==> config.mk <==
export PLATFORM = ihp-sg13g2
export DESIGN_NAME = data_sram_bridge_flat
export DESIGN_NICKNAME = d
export VERILOG_FILES = /design/src/rtl/data_sram_bridge_if.sv /design/src/rtl/data_sram_bridge.sv /design/src/flat_wrapper.sv
export SDC_FILE = /design/constraint.sdc
export NUM_CORES = 1
export LEC_CHECK = 0
export ABC_AREA = 1
export BUFFER_PORTS_ARGS = -buffer_cell sg13g2_buf_1
export CAP_MARGIN = 5
export CORE_ASPECT_RATIO = 1.4
export CORE_MARGIN = 35
export CORE_UTILIZATION = 36
export DETAILED_ROUTE_END_ITERATION = 10
export PLACE_DENSITY = 0.79
export SYNTH_ARGS = -nofsm -noshare
export SYNTH_HDL_FRONTEND = slang
export SYNTH_SLANG_ARGS = --single-unit
==> constraint.sdc <==
create_clock -name clk -period 0.9 [get_ports clk]
set_clock_uncertainty 0.1 [all_clocks]
set_input_delay 0.045 -clock clk [delete_from_list [all_inputs] [get_ports clk]]
set_output_delay 0.045 -clock clk [all_outputs]
set_load 0.01 [all_outputs]
==> src/rtl/data_sram_bridge_if.sv <==
// Sram-like data bus between the M-stage bridge (master) and the data cache / AXI bridge (slave).
// One request outstanding at a time: req/addr_ok accepts, data_ok completes.
interface data_sram_bridge_if;
  logic        data_req;
  logic        data_wr;
  logic [1:0]  data_size;
  logic [31:0] data_addr;
  logic [31:0] data_wdata;
  logic        data_addr_ok;
  logic        data_data_ok;
  logic [31:0] data_rdata;

  modport master (
    output data_req, data_wr, data_size, data_addr, data_wdata,
    input  data_addr_ok, data_data_ok, data_rdata
  );

  modport slave (
    input  data_req, data_wr, data_size, data_addr, data_wdata,
    output data_addr_ok, data_data_ok, data_rdata
  );
endinterface

==> src/rtl/data_sram_bridge.sv <==
// Turns the level-held M-stage access into a single sram-like transaction and
// holds the returned load data until M advances, so a stalled access is never reissued.
module data_sram_bridge (
  input  logic                clk,
  input  logic                resetn,
  input  logic                m_req,
  input  logic                m_wr,
  input  logic [1:0]          m_size,
  input  logic [31:0]         m_addr,
  input  logic [31:0]         m_wdata,
  input  logic                m_stall,
  output logic                m_busy,
  output logic [31:0]         m_rdata,
  data_sram_bridge_if.master  bus
);

  typedef enum logic [1:0] {
    IDLE = 2'd0,
    ADDR = 2'd1,
    DATA = 2'd2,
    DONE = 2'd3
  } state_t;

  state_t      state;
  logic [31:0] rdata_q;

  always_ff @(posedge clk) begin
    if (!resetn) begin
      state   <= IDLE;
      rdata_q <= 32'd0;
    end else begin
      case (state)
        IDLE: begin
          if (m_req) begin
            state <= bus.data_addr_ok ? DATA : ADDR;
          end
        end
        ADDR: begin
          if (bus.data_addr_ok) begin
            state <= DATA;
          end
        end
        // An accepted access always drains, even if the pipeline flushes meanwhile.
        DATA: begin
          if (bus.data_data_ok) begin
            rdata_q <= bus.data_rdata;
            state   <= m_stall ? DONE : IDLE;
          end
        end
        DONE: begin
          if (!m_stall) begin
            state <= IDLE;
          end
        end
        default: state <= IDLE;
      endcase
    end
  end

  // Request is issued combinationally from IDLE so a ready slave gives one-cycle turnaround.
  assign bus.data_req   = ((state == IDLE) && m_req) || (state == ADDR);
  assign bus.data_wr    = m_wr;
  assign bus.data_size  = m_size;
  assign bus.data_addr  = m_addr;
  assign bus.data_wdata = m_wdata;

  assign m_busy  = ((state == IDLE) && m_req) || (state == ADDR) ||
                   ((state == DATA) && !bus.data_data_ok);
  assign m_rdata = ((state == DATA) && bus.data_data_ok) ? bus.data_rdata : rdata_q;

endmodule

==> src/flat_wrapper.sv <==
// flat-port wrapper written by rule: the top's interface ports become plain ports
module data_sram_bridge_flat 
  (clk, resetn, m_req, m_wr, m_size, m_addr, m_wdata, m_stall, m_busy, m_rdata, bus_data_req, bus_data_wr, bus_data_size, bus_data_addr, bus_data_wdata, bus_data_addr_ok, bus_data_data_ok, bus_data_rdata);
  data_sram_bridge_if bus_i ();
  input  logic clk;
  input  logic resetn;
  input  logic m_req;
  input  logic m_wr;
  input  logic [1:0] m_size;
  input  logic [31:0] m_addr;
  input  logic [31:0] m_wdata;
  input  logic m_stall;
  output logic m_busy;
  output logic [31:0] m_rdata;
  output wire logic [$bits(bus_i.data_req)-1:0] bus_data_req;
  output wire logic [$bits(bus_i.data_wr)-1:0] bus_data_wr;
  output wire logic [$bits(bus_i.data_size)-1:0] bus_data_size;
  output wire logic [$bits(bus_i.data_addr)-1:0] bus_data_addr;
  output wire logic [$bits(bus_i.data_wdata)-1:0] bus_data_wdata;
  input wire logic [$bits(bus_i.data_addr_ok)-1:0] bus_data_addr_ok;
  input wire logic [$bits(bus_i.data_data_ok)-1:0] bus_data_data_ok;
  input wire logic [$bits(bus_i.data_rdata)-1:0] bus_data_rdata;
  assign bus_data_req = bus_i.data_req;
  assign bus_data_wr = bus_i.data_wr;
  assign bus_data_size = bus_i.data_size;
  assign bus_data_addr = bus_i.data_addr;
  assign bus_data_wdata = bus_i.data_wdata;
  assign bus_i.data_addr_ok = bus_data_addr_ok;
  assign bus_i.data_data_ok = bus_data_data_ok;
  assign bus_i.data_rdata = bus_data_rdata;
  data_sram_bridge u_core (.clk(clk), .resetn(resetn), .m_req(m_req), .m_wr(m_wr), .m_size(m_size), .m_addr(m_addr), .m_wdata(m_wdata), .m_stall(m_stall), .m_busy(m_busy), .m_rdata(m_rdata), .bus(bus_i));
endmodule
==> results.md, run 1 <==
* Outcome: complete, but fails checks
* Failing checks: negative hold slack, negative setup slack
* Slew Viols, Final at 0
* Maxcap violations at 0
* Drt pass-1 iters at 6
* Worst-margin pin slew at approximately 0.21 ns
* Most used standard cell by instance count after synthesis: buf_1
* RSZ-0062 raised after global routing: yes
* Worst path cell trace: inv_4 > nand2_2 > inv_2 > nand2_2 > buf_8 > buf_8 > o21ai_1 > inv_1 > buf_2
* Port Buffer Count at 71
* Nets at roughly 560
* First-pass GRT wire length at between 20,000 and 25,000 um
* CP Capture Type: output port
* Worst Path Required at around 0.75 ns
* GP Congestion at 0.511
* Most used DFF post-synth: dfrbpq_1
* # diodes at 0
* DIE AREA at approximately 29,000 um2
* Cell Area, Placed at between 3000 and 4000 um2
* Remaining antenna violation count at 0
* Slew margin rel. at 0.916
* Avg Synthesized Cell Area at approximately 13 um2
* Largest delay share family, worst path: buffers and inverters
* Synth warn at 1
* 1st-iter DRT viols at 98
* Max Freq at between 700 and 800 MHz
* Area Overhead vs Synth at 72.1%
* GRT Util Overall at 0.0733
* Clock transition at path regs at 0.04 ns
* Largest net degree at the start of global routing at 9
* CP max stage cell: dfrbpq_2
* Place WS at -0.122 ns
* Hold Crit Class: in2reg
* Vias per cell at ~4.6
* Starting density of the core at 0.377
* Worst path bufs/invs at 6
* Top post-synthesis cells by count: buf_1, nor2_1, inv_1, dfrbpq_1, o21ai_1
* Setup Crit Path Kind: reg2out
* CTS tree: done
* Row count at 30
* Final wirelength at about 16,000 um
* Cell area power density at around 800 nW/um2
* Clock buffer depth at 2
* Final HPWL DP at 6760 um
* Vias at approximately 2,100
* H-tree Lvls at 3
* Initial antenna violation count at 0
* Worst-Skew Late Latency at between 0.2 and 0.25 ns
* P_leak at about 280 nW
* Share of cells above drive strength 1 at 0.198
* CP Launch Type: register
* GRT overflow at 0
* Cell area after synthesis at about 3600 um2
* Final hold violations at 2
* CP max stage delay at ~0.20 ns
* Gate Count Post-Synth at 267
* Vias in the first global route at approximately 2,200
* Avg WL per Cell at 35.6 um
* #FFs+latches synth at 34
* CTS Hold Bufs at 92
* Peak VDD IR at ~14 mV
* Fin area at just over 6000 um2
* Post-synthesis cell type count at 18
* Largest area contributor in the netlist: dfrbpq_1
* Top post-synthesis cells by area: dfrbpq_1, buf_1, o21ai_1
* Total chip power at a little over 0.005 W
* Die W at about 150 um
* Core ar. at roughly 9500 um2
* Share of the synthesized area in the top cell type at 0.464
* CTS sink cnt at 34
* Root Buffer: buf_4
* Minimum clock period at around 1.3 ns
* Worst Slack Setup Final at -0.374 ns
* Crit Path Max Fanout at 8
* Pins over their fanout limit at 0
* IO Pins at between 200 and 250
* DRC errors left at 0
* Die height at about 190 um
* Worst Path Arrival at between 1 and 1.5 ns
* Core Util, Final at 0.649
* Period utilization at 1.42
* Tap Count at 0
* Part of the Yosys area used for sequential elements at 0.464
* Total CTS buffers at 9
* Setup-failing EPs final at 68
* Hold WS at -0.0407 ns
-- stage by stage --
stage,instances,TNS (ns)
floorplan,300,0
global placement,320,-3.05
detailed placement,320,-4.82
CTS,462,-15.89
global route,459,-22.62
finish,459,-16.66
-- layout by cell type, fill, tap and decap left out, drive strengths merged --
cell type    synthesis  final
dfrbpq              34     34
dlygate4sd3          0     92
nor3                 1      1
nand2b              32     32
nor2b                3      3
nand2                7      7
nand3                3      3
a21oi                1      1
tiehi                1     34
inv                 38     44
buf                 77    138
o21ai               32     32
or2                  1      1
nor2                37     37
-- registers in the layout, summed over array words and instances, names as in the netlist --
signal          count
u_core.rdata_q     32
u_core.state        2
-- final timing paths --
check / from / endpoint / slack (ns) / cells past startpoint
max: u_core.state[0] / m_rdata[26] / -0.37 / 9
min: bus_data_rdata[27] / u_core.rdata_q[27] / -0.04 / 3
max reg2reg: u_core.state[0] / u_core.state[1] / -0.32 / 12
min reg2reg: u_core.rdata_q[30] / u_core.rdata_q[30] / 0.26 / 3
-- cell families (layout without fill, tap and decap cells) --
kind of cell	after synthesis	in the layout	share of synthesized area
other cells	1	34	0.00202
simple gates	84	84	0.204
flops	34	34	0.464
buf+inv	115	274	0.247
compound gates	33	33	0.0833
-- metal layers --
layer   wire (um)  GRT usage  vias to the layer above
Metal4        256          0                        0
Metal3       6330     0.0980                       52
Metal1          -          -                     1108
Metal2       9760      0.206                      969
Metal5          0          0                        -
-- worst reg2reg max path: stages, from the launching register on --
cell      delay [ns]
dfrbpq_2        0.20
inv_4           0.03
nand2_2         0.04
buf_1           0.07
buf_1           0.06
buf_1           0.06
buf_1           0.06
buf_1           0.08
nor2_1          0.05
nor2_1          0.12
nand2_1         0.08
nand2_1         0.04
nor2b_1         0.12
-- area by class of cell --
| class | instances | area [um2] |
|---|---|---|
| sequential | 34 | 1670 |
| clock inverter | 6 | 32.7 |
| multi-input combinational | 117 | 1090 |
| clock buffer | 10 | 138 |
| fill | 460 | 3340 |
| inverter | 38 | 216 |
| tie | 34 | 247 |
| timing repair buffer | 220 | 2790 |
-- power breakdown --
| part | switching [W] | internal (W) |
|---|---|---|
| clock | 0.000402 | 0.000399 |
| combinational | 0.000899 | 0.000989 |
| sequential | 0.0000406 | 0.00233 |
-- repair_timing --
item                       4_1_cts  5_1_grt
gates resized for setup         31       42
hold endpoints to repair        92        2
cloned                           0        0
setup buffers                   52       15
pin swaps                       13       22
setup endpoints to repair       67       68
No activity file was read; power rests on OpenSTA's default activity.
==> run 2: changes to the inputs <==
- CORE_UTILIZATION: 36 -> 43
- CTS_CLUSTER_SIZE: default -> 5
- PLACE_DENSITY: 0.79 -> 0.88
- clock period: 0.9 -> 1.47 ns (I/O delays scaled with it)
==> results.md, run 2 (synthesis results as in run 1) <==
* Vias in the first global route at 1,724 (-22%)
* Die height at 178 um (-5.3%)
* First-pass GRT wire length at 12,900 um (-40%)
* CTS tree: done
* DIE AREA at 26,200 um2 (-9.7%)
* Cell area power density at 579 nW/um2 (-29%)
* Outcome: finished clean
* Commonest non-fill, non-tap cell in the layout: buf_1
* Reg2reg end: u_core.rdata_q[10]
* Vias per cell at 4.73 (+1.9%)
* Worst hold start: bus_data_rdata[3]
* Hold Crit Class: in2reg
* Period utilization at 0.923
* Minimum clock period at between 1 and 1.5 ns
* Max Freq at approximately 740 MHz
* Worst path cell trace: inv_4 > nand2_2 > inv_2 > nand2_2 > buf_4 > buf_1 > nand2b_1 > o21ai_1 > inv_1 > buf_1
* Worst Hold Depth at 3 (unchanged)
* Reg2reg start: u_core.state[1]
* 1st-iter DRT viols at 97 (-1.0%)
* Die W at 147 um (-4.6%)
* R2R cell count at 9 (-3)
* Vias at 1,721 (-19%)
* CP max stage cell: dfrbpq_2
* Starting density of the core at 0.458 (+0.0812)
* # diodes at 0 (unchanged)
* Tap Count at 0 (unchanged)
* H-tree Lvls at 3 (unchanged)
* Largest net degree at the start of global routing at 9 (unchanged)
* Peak VDD IR at 3.66 mV (-73%)
* Biggest regs: u_core.rdata_q (32), u_core.state (2)
* Core ar. at 7840 um2 (-18%)
* Setup-failing EPs final at 0 (-100%)
* Slew margin rel. at 0.918 (+0.00185)
* Total chip power at 0.00263 W (-48%)
* CP Launch Type: register
* Max FFs per register at 32 (unchanged)
* Post-placement cell count at 311 (-2.8%)
* Initial antenna violation count at 0 (unchanged)
* Root Buffer: buf_4
* Fin area at 4550 um2 (-26%)
* Number of fillers in the final layout at 433 (-5.9%)
* Total CTS buffers at 9 (unchanged)
* GRT overflow at 0 (unchanged)
* Largest register by flop count: u_core.rdata_q
* Slew Viols, Final at 0 (unchanged)
* P_leak at 233 nW (-15%)
* Clock transition at path regs at 0.04 ns (about the same)
* Crit Path Max Fanout at 8 (unchanged)
* CTS sink cnt at 34 (unchanged)
* CP Capture Type: output port
* Avg WL per Cell at 25.1 um (-30%)
* Area Overhead vs Synth at 26.6%
* Port Buffer Count at 71 (unchanged)
* CP max stage delay at 0.22 ns (+0.02 ns)
* Worst Path Required at 1.30 ns (+0.55 ns)
* Final hold violations at 0 (-2)
* Nets at 465 (-17%)
* Hold path endpoint: u_core.rdata_q[3]
* DRC errors left at 0 (unchanged)
* Pins over their fanout limit at 0 (unchanged)
* Worst R2R Setup Slack at 0.30 ns (+0.62 ns)
* Maxcap violations at 0 (unchanged)
* Setup Crit Path Kind: reg2out
* Worst-Skew Late Latency at 0.22 ns (about the same)
* Drt pass-1 iters at 4 (-2)
* Final wirelength at 9140 um (-44%)
* Worst-margin pin slew at 0.205 ns (-0.00463 ns)
* Worst Path Arrival at 1.18 ns (+0.05 ns)
* Most frequent cells in the layout: buf_1, inv_1, nor2_1
* Row count at 27 (-10%)
* Final HPWL DP at 6880 um (+1.8%)
* GP Congestion at 0.531 (+4.1%)
* Post-Layout Cell Count at 364 (-21%)
* Cell Area, Placed at 3800 um2 (-3.5%)
* Hold WS at 0.0206 ns (+0.0613 ns)
* Clock buffer depth at 2 (unchanged)
* IO Pins at 206 (unchanged)
* Share of cells above drive strength 1 at 0.0824 (-0.116)
* RSZ-0062 raised after global routing: yes
* GRT Util Overall at 0.0471 (-0.0261)
* Remaining antenna violation count at 0 (unchanged)
## run 2: cell count changes in the layout (fill, tap and decap cells not counted), sizes merged
cell | previous run | this run
buf | 138 | 103
dlygate4sd3 | 92 | 32
## run 2: layer usage
metal	up-vias	share of wire	global-route usage	routed length [um]
Metal4	0	0.020	0.00171	180
Metal5	-	0	0	0
Metal3	51	0.39	0.0627	3560
Metal1	917	-	-	-
Metal2	753	0.59	0.132	5400
## run 2: per-stage QoR
| step | util | setup TNS [ns] | setup slack, ns |
|---|---|---|---|
| final | 0.580 | 0 | 0.112 |
| after global routing | 0.580 | -0.00273 | -0.00222 |
| after CTS | 0.573 | 0 | 0.0101 |
| after detailed placement | 0.485 | 0 | 0.238 |
| after global placement | 0.485 | 0 | 0.312 |
| after floorplan | - | 0 | 0.552 |
## run 2: layout make-up
| cell class | instances | area, um2 | share of cell area |
|---|---|---|---|
| Multi-Input combinational cell | 117 | 1030 | 0.227 |
| Timing Repair Buffer | 126 | 1220 | 0.269 |
| Tie cell | 34 | 247 | 0.0542 |
| Inverter | 38 | 214 | 0.0471 |
| Clock buffer | 9 | 131 | 0.0287 |
| Sequential cell | 34 | 1670 | 0.367 |
| Clock inverter | 6 | 32.7 | 0.00718 |
## run 2: worst max-delay path by stage
stage	from	to	slack [ns]	cells past startpoint
3_5_place_dp	u_core.state[1]	m_rdata[19]	0.24	8
4_1_cts	u_core.state[0]	m_rdata[27]	0.01	10
3_3_place_gp	u_core.state[0]	m_rdata[27]	0.31	10
5_1_grt	u_core.state[0]	m_rdata[10]	-0.002	9
2_1_floorplan	u_core.state[1]	u_core.rdata_q[14]	0.55	7
6_report	u_core.state[0]	m_rdata[10]	0.11	10
## run 2: power breakdown
group | internal, W | switching (W)
sequential | 0.00143 | 0.0000282
clock | 0.000236 | 0.000229
combinational | 0.000306 | 0.000404
## run 2: critical path, delay by kind of cell, from the launching register on
family | cells | cell delay, ns
buf+inv | 6 | 0.47
compound gates | 1 | 0.08
flops | 1 | 0.22
simple gates | 3 | 0.18
## run 2: timing repair
item / 4_1_cts / 5_1_grt
pin swaps: 1 / 3
hold endpoints to repair: 32 / 0
setup buffers: 1 / 5
hold buffers: 32 / 0
gates cloned: 0 / 0
resized for setup: 1 / 8
endpoints found under the setup margin: 3 / 27
==> run 3: changes to the inputs <==
- BUFFER_PORTS_ARGS: -buffer_cell sg13g2_buf_1 -> default
- CORE_UTILIZATION: 43 -> 50
- DONT_BUFFER_PORTS: default -> 1
- PLACE_DENSITY: 0.88 -> 0.67
==> results.md, run 3 (synthesis results as in run 1) <==
* Max FFs per register at 32 (unchanged)
* Minimum clock period at 1.32 ns (-0.0326 ns)
* Initial antenna violation count at 0 (unchanged)
* Avg WL per Cell at 26.1 um (+4.1%)
* Sequential Area at 1670 um2 (-0.11%)
* Worst Hold Depth at 0 (-3)
* Final wirelength at 7630 um (-17%)
* Most common cell type on the critical path: nand2_2
* Commonest non-fill, non-tap cell in the layout: inv_1
* Worst-margin pin slew at 0.206 ns (+0.000313 ns)
* Max Freq at 755 MHz (+2.5%)
* Vias in the first global route at 1,500 (-13%)
* Total CTS buffers at 9 (unchanged)
* DR WL Metal3 at 3280 um (-7.7%)
* First-pass GRT wire length at 10,900 um (-15%)
* Vias per cell at 4.91 (+3.9%)
* Peak VDD IR at 4.65 mV (+27%)
* P_leak at 192 nW (-18%)
* Reg2reg end: u_core.state[0]
* Wl on Metal2 at 4300 um (-20%)
* Hold Crit Class: in2out
* Worst Path Arrival at 1.15 ns (-0.03 ns)
* TNS Setup at 0 ns (unchanged)
* Worst Path Required at 1.30 ns (about the same)
* RSZ-0062 raised after global routing: no
* R2R cell count at 6 (-3)
* Switch Pwr at 0.000608 W (-8.0%)
* Slew margin rel. at 0.918 (about the same)
* CP Capture Type: output port
* GRT Util Overall at 0.0440 (-0.00310)
* Worst path bufs/invs at 5 (-1)
* Nets at 393 (-15%)
* Worst path cell trace: inv_4 > nand2_2 > inv_2 > nand2_2 > buf_4 > buf_2 > o21ai_1 > inv_1
* Final hold violations at 0 (unchanged)
* Die W at 142 um (-3.8%)
* Combinational share of power at 0.232 (-0.037)
* Fin area at 4050 um2 (-11%)
* Maxcap violations at 0 (unchanged)
* Reg2reg start: u_core.state[0]
* Remaining antenna violation count at 0 (unchanged)
* CP max stage delay at 0.23 ns (about the same)
* Slew Viols, Final at 0 (unchanged)
* Largest register by flop count: u_core.rdata_q
* IO Pins at 206 (unchanged)
* Flop pwr share at 0.582 (+0.028)
* Biggest regs: u_core.rdata_q (32), u_core.state (2)
* Setup-failing EPs final at 0 (unchanged)
* # diodes at 0 (unchanged)
* Worst-Skew Late Latency at 0.23 ns (about the same)
* CP max stage cell: dfrbpq_1
* Area Overhead vs Synth at 12.7%
* Largest net degree at the start of global routing at 9 (unchanged)
* GRT overflow at 0 (unchanged)
* Hold path endpoint: bus_data_addr[20]
* Vias at 1,435 (-17%)
* Drt pass-1 iters at 4 (unchanged)
* 1st-iter DRT viols at 48 (-51%)
* Port Buffer Count at 0 (-100%)
* H-tree Lvls at 3 (unchanged)
* Number of fillers in the final layout at 384 (-11%)
* Root Buffer: buf_4
* Crit Path Max Fanout at 7 (-1)
* Share of cells above drive strength 1 at 0.0925 (+0.0100)
* DIE AREA at 24,100 um2 (-8.1%)
* Core Util, Final at 0.599 (+0.0186)
* Core ar. at 6760 um2 (-14%)
* Row count at 25 (-7.4%)
* Switching Share at 0.243 (-0.00775)
* Area occupied by multi-input gates at 1030 um2 (unchanged)
* Largest delay share family, worst path: buffers and inverters
* GP Congestion at 0.524 (-1.4%)
* Clk pwr share at 0.185 (+0.008)
* Worst hold start: m_addr[20]
* Most frequent cells in the layout: inv_1, nor2_1, dlygate4sd3_1
* Clock buffer depth at 2 (unchanged)
* Tap Count at 0 (unchanged)
* Int Pwr at 0.00189 W (-4.1%)
* Clock transition at path regs at 0.04 ns (about the same)
* DRC errors left at 0 (unchanged)
* Starting density of the core at 0.532 (+0.0732)
* Worst R2R Setup Slack at 0.29 ns (about the same)
* Metal4 wire length at 39 um (-78%)
* Die height at 170 um (-4.4%)
* CTS tree: done
* Final HPWL DP at 5830 um (-15%)
* CTS sink cnt at 34 (unchanged)
* Cell area power density at 618 nW/um2 (+6.7%)
* Cell Area, Placed at 3280 um2 (-14%)
* Outcome: finished clean
* Pins over their fanout limit at 0 (unchanged)
* Setup Crit Path Kind: reg2out
* Period utilization at 0.901 (-0.0222)
* CP Launch Type: register
==> run 3: cell count changes in the layout (fill, tap and decap cells not counted) <==
| cell | previous run | this run |
|---|---|---|
| dfrbpq_2 | 2 | 1 |
| dfrbpq_1 | 32 | 33 |
| buf_2 | 6 | 4 |
| dlygate4sd3_1 | 32 | 35 |
| buf_1 | 87 | 14 |
==> run 3: worst max path at each step <==
stage,start,cells past startpoint,end,slack (ns)
6_report,u_core.state[0],8,m_rdata[0],0.15
3_3_place_gp,u_core.state[0],9,u_core.rdata_q[31],0.39
3_5_place_dp,u_core.state[1],8,u_core.rdata_q[5],0.36
5_1_grt,u_core.state[0],8,m_rdata[13],0.01
2_1_floorplan,u_core.state[1],7,u_core.rdata_q[14],0.55
4_1_cts,u_core.state[1],6,u_core.state[0],0.05
==> run 3: layout make-up <==
class | instances | share of cell area
flip-flops and latches | 34 | 0.412
multi-input cells | 117 | 0.255
repair buffers | 54 | 0.179
tie cells | 34 | 0.0610
inverters | 38 | 0.0529
clock buffers | 9 | 0.0323
clock inverters | 6 | 0.00807
==> run 3: repair_timing <==
item                       4_1_cts  5_1_grt
setup endpoints to repair        0        7
hold buffers                    36        0
setup buffers                    0        3
gates resized for setup          0        4
hold endpoints to repair        34        0
==> run 3: through the flow <==
stage | hold WS, ns | worst slack, ns | cells | total power [W]
final | 0.0470 | 0.145 | 292 | 0.00250
after global routing | 0.0471 | 0.0128 | 292 | 0.00265
after CTS | 0.0416 | 0.0476 | 290 | 0.00252
after detailed placement | 0.0470 | 0.360 | 239 | 0.00198
after global placement | 0.0470 | 0.388 | 239 | 0.00197
after floorplan | 0.0593 | 0.552 | 300 | 0.00195
==> run 3: power groups by stage <==
stage / Combinational (W) / Clock, W / Sequential [W]
6_report: 0.000581 / 0.000463 / 0.00146
3_5_place_dp: 0.000514 / 0 / 0.00147
2_1_floorplan: 0.000494 / 0 / 0.00146
3_3_place_gp: 0.000506 / 0 / 0.00146
5_1_grt: 0.000665 / 0.000526 / 0.00146
4_1_cts: 0.000583 / 0.000479 / 0.00145
==> run 3: per-layer routing <==
layer | track usage | vias to the layer above | share of wire
Metal1 | - | 773 | -
Metal2 | 0.114 | 642 | 0.56
Metal3 | 0.0661 | 20 | 0.43
Metal4 | 0.00168 | 0 | 0.0051
Metal5 | 0 | - | 0
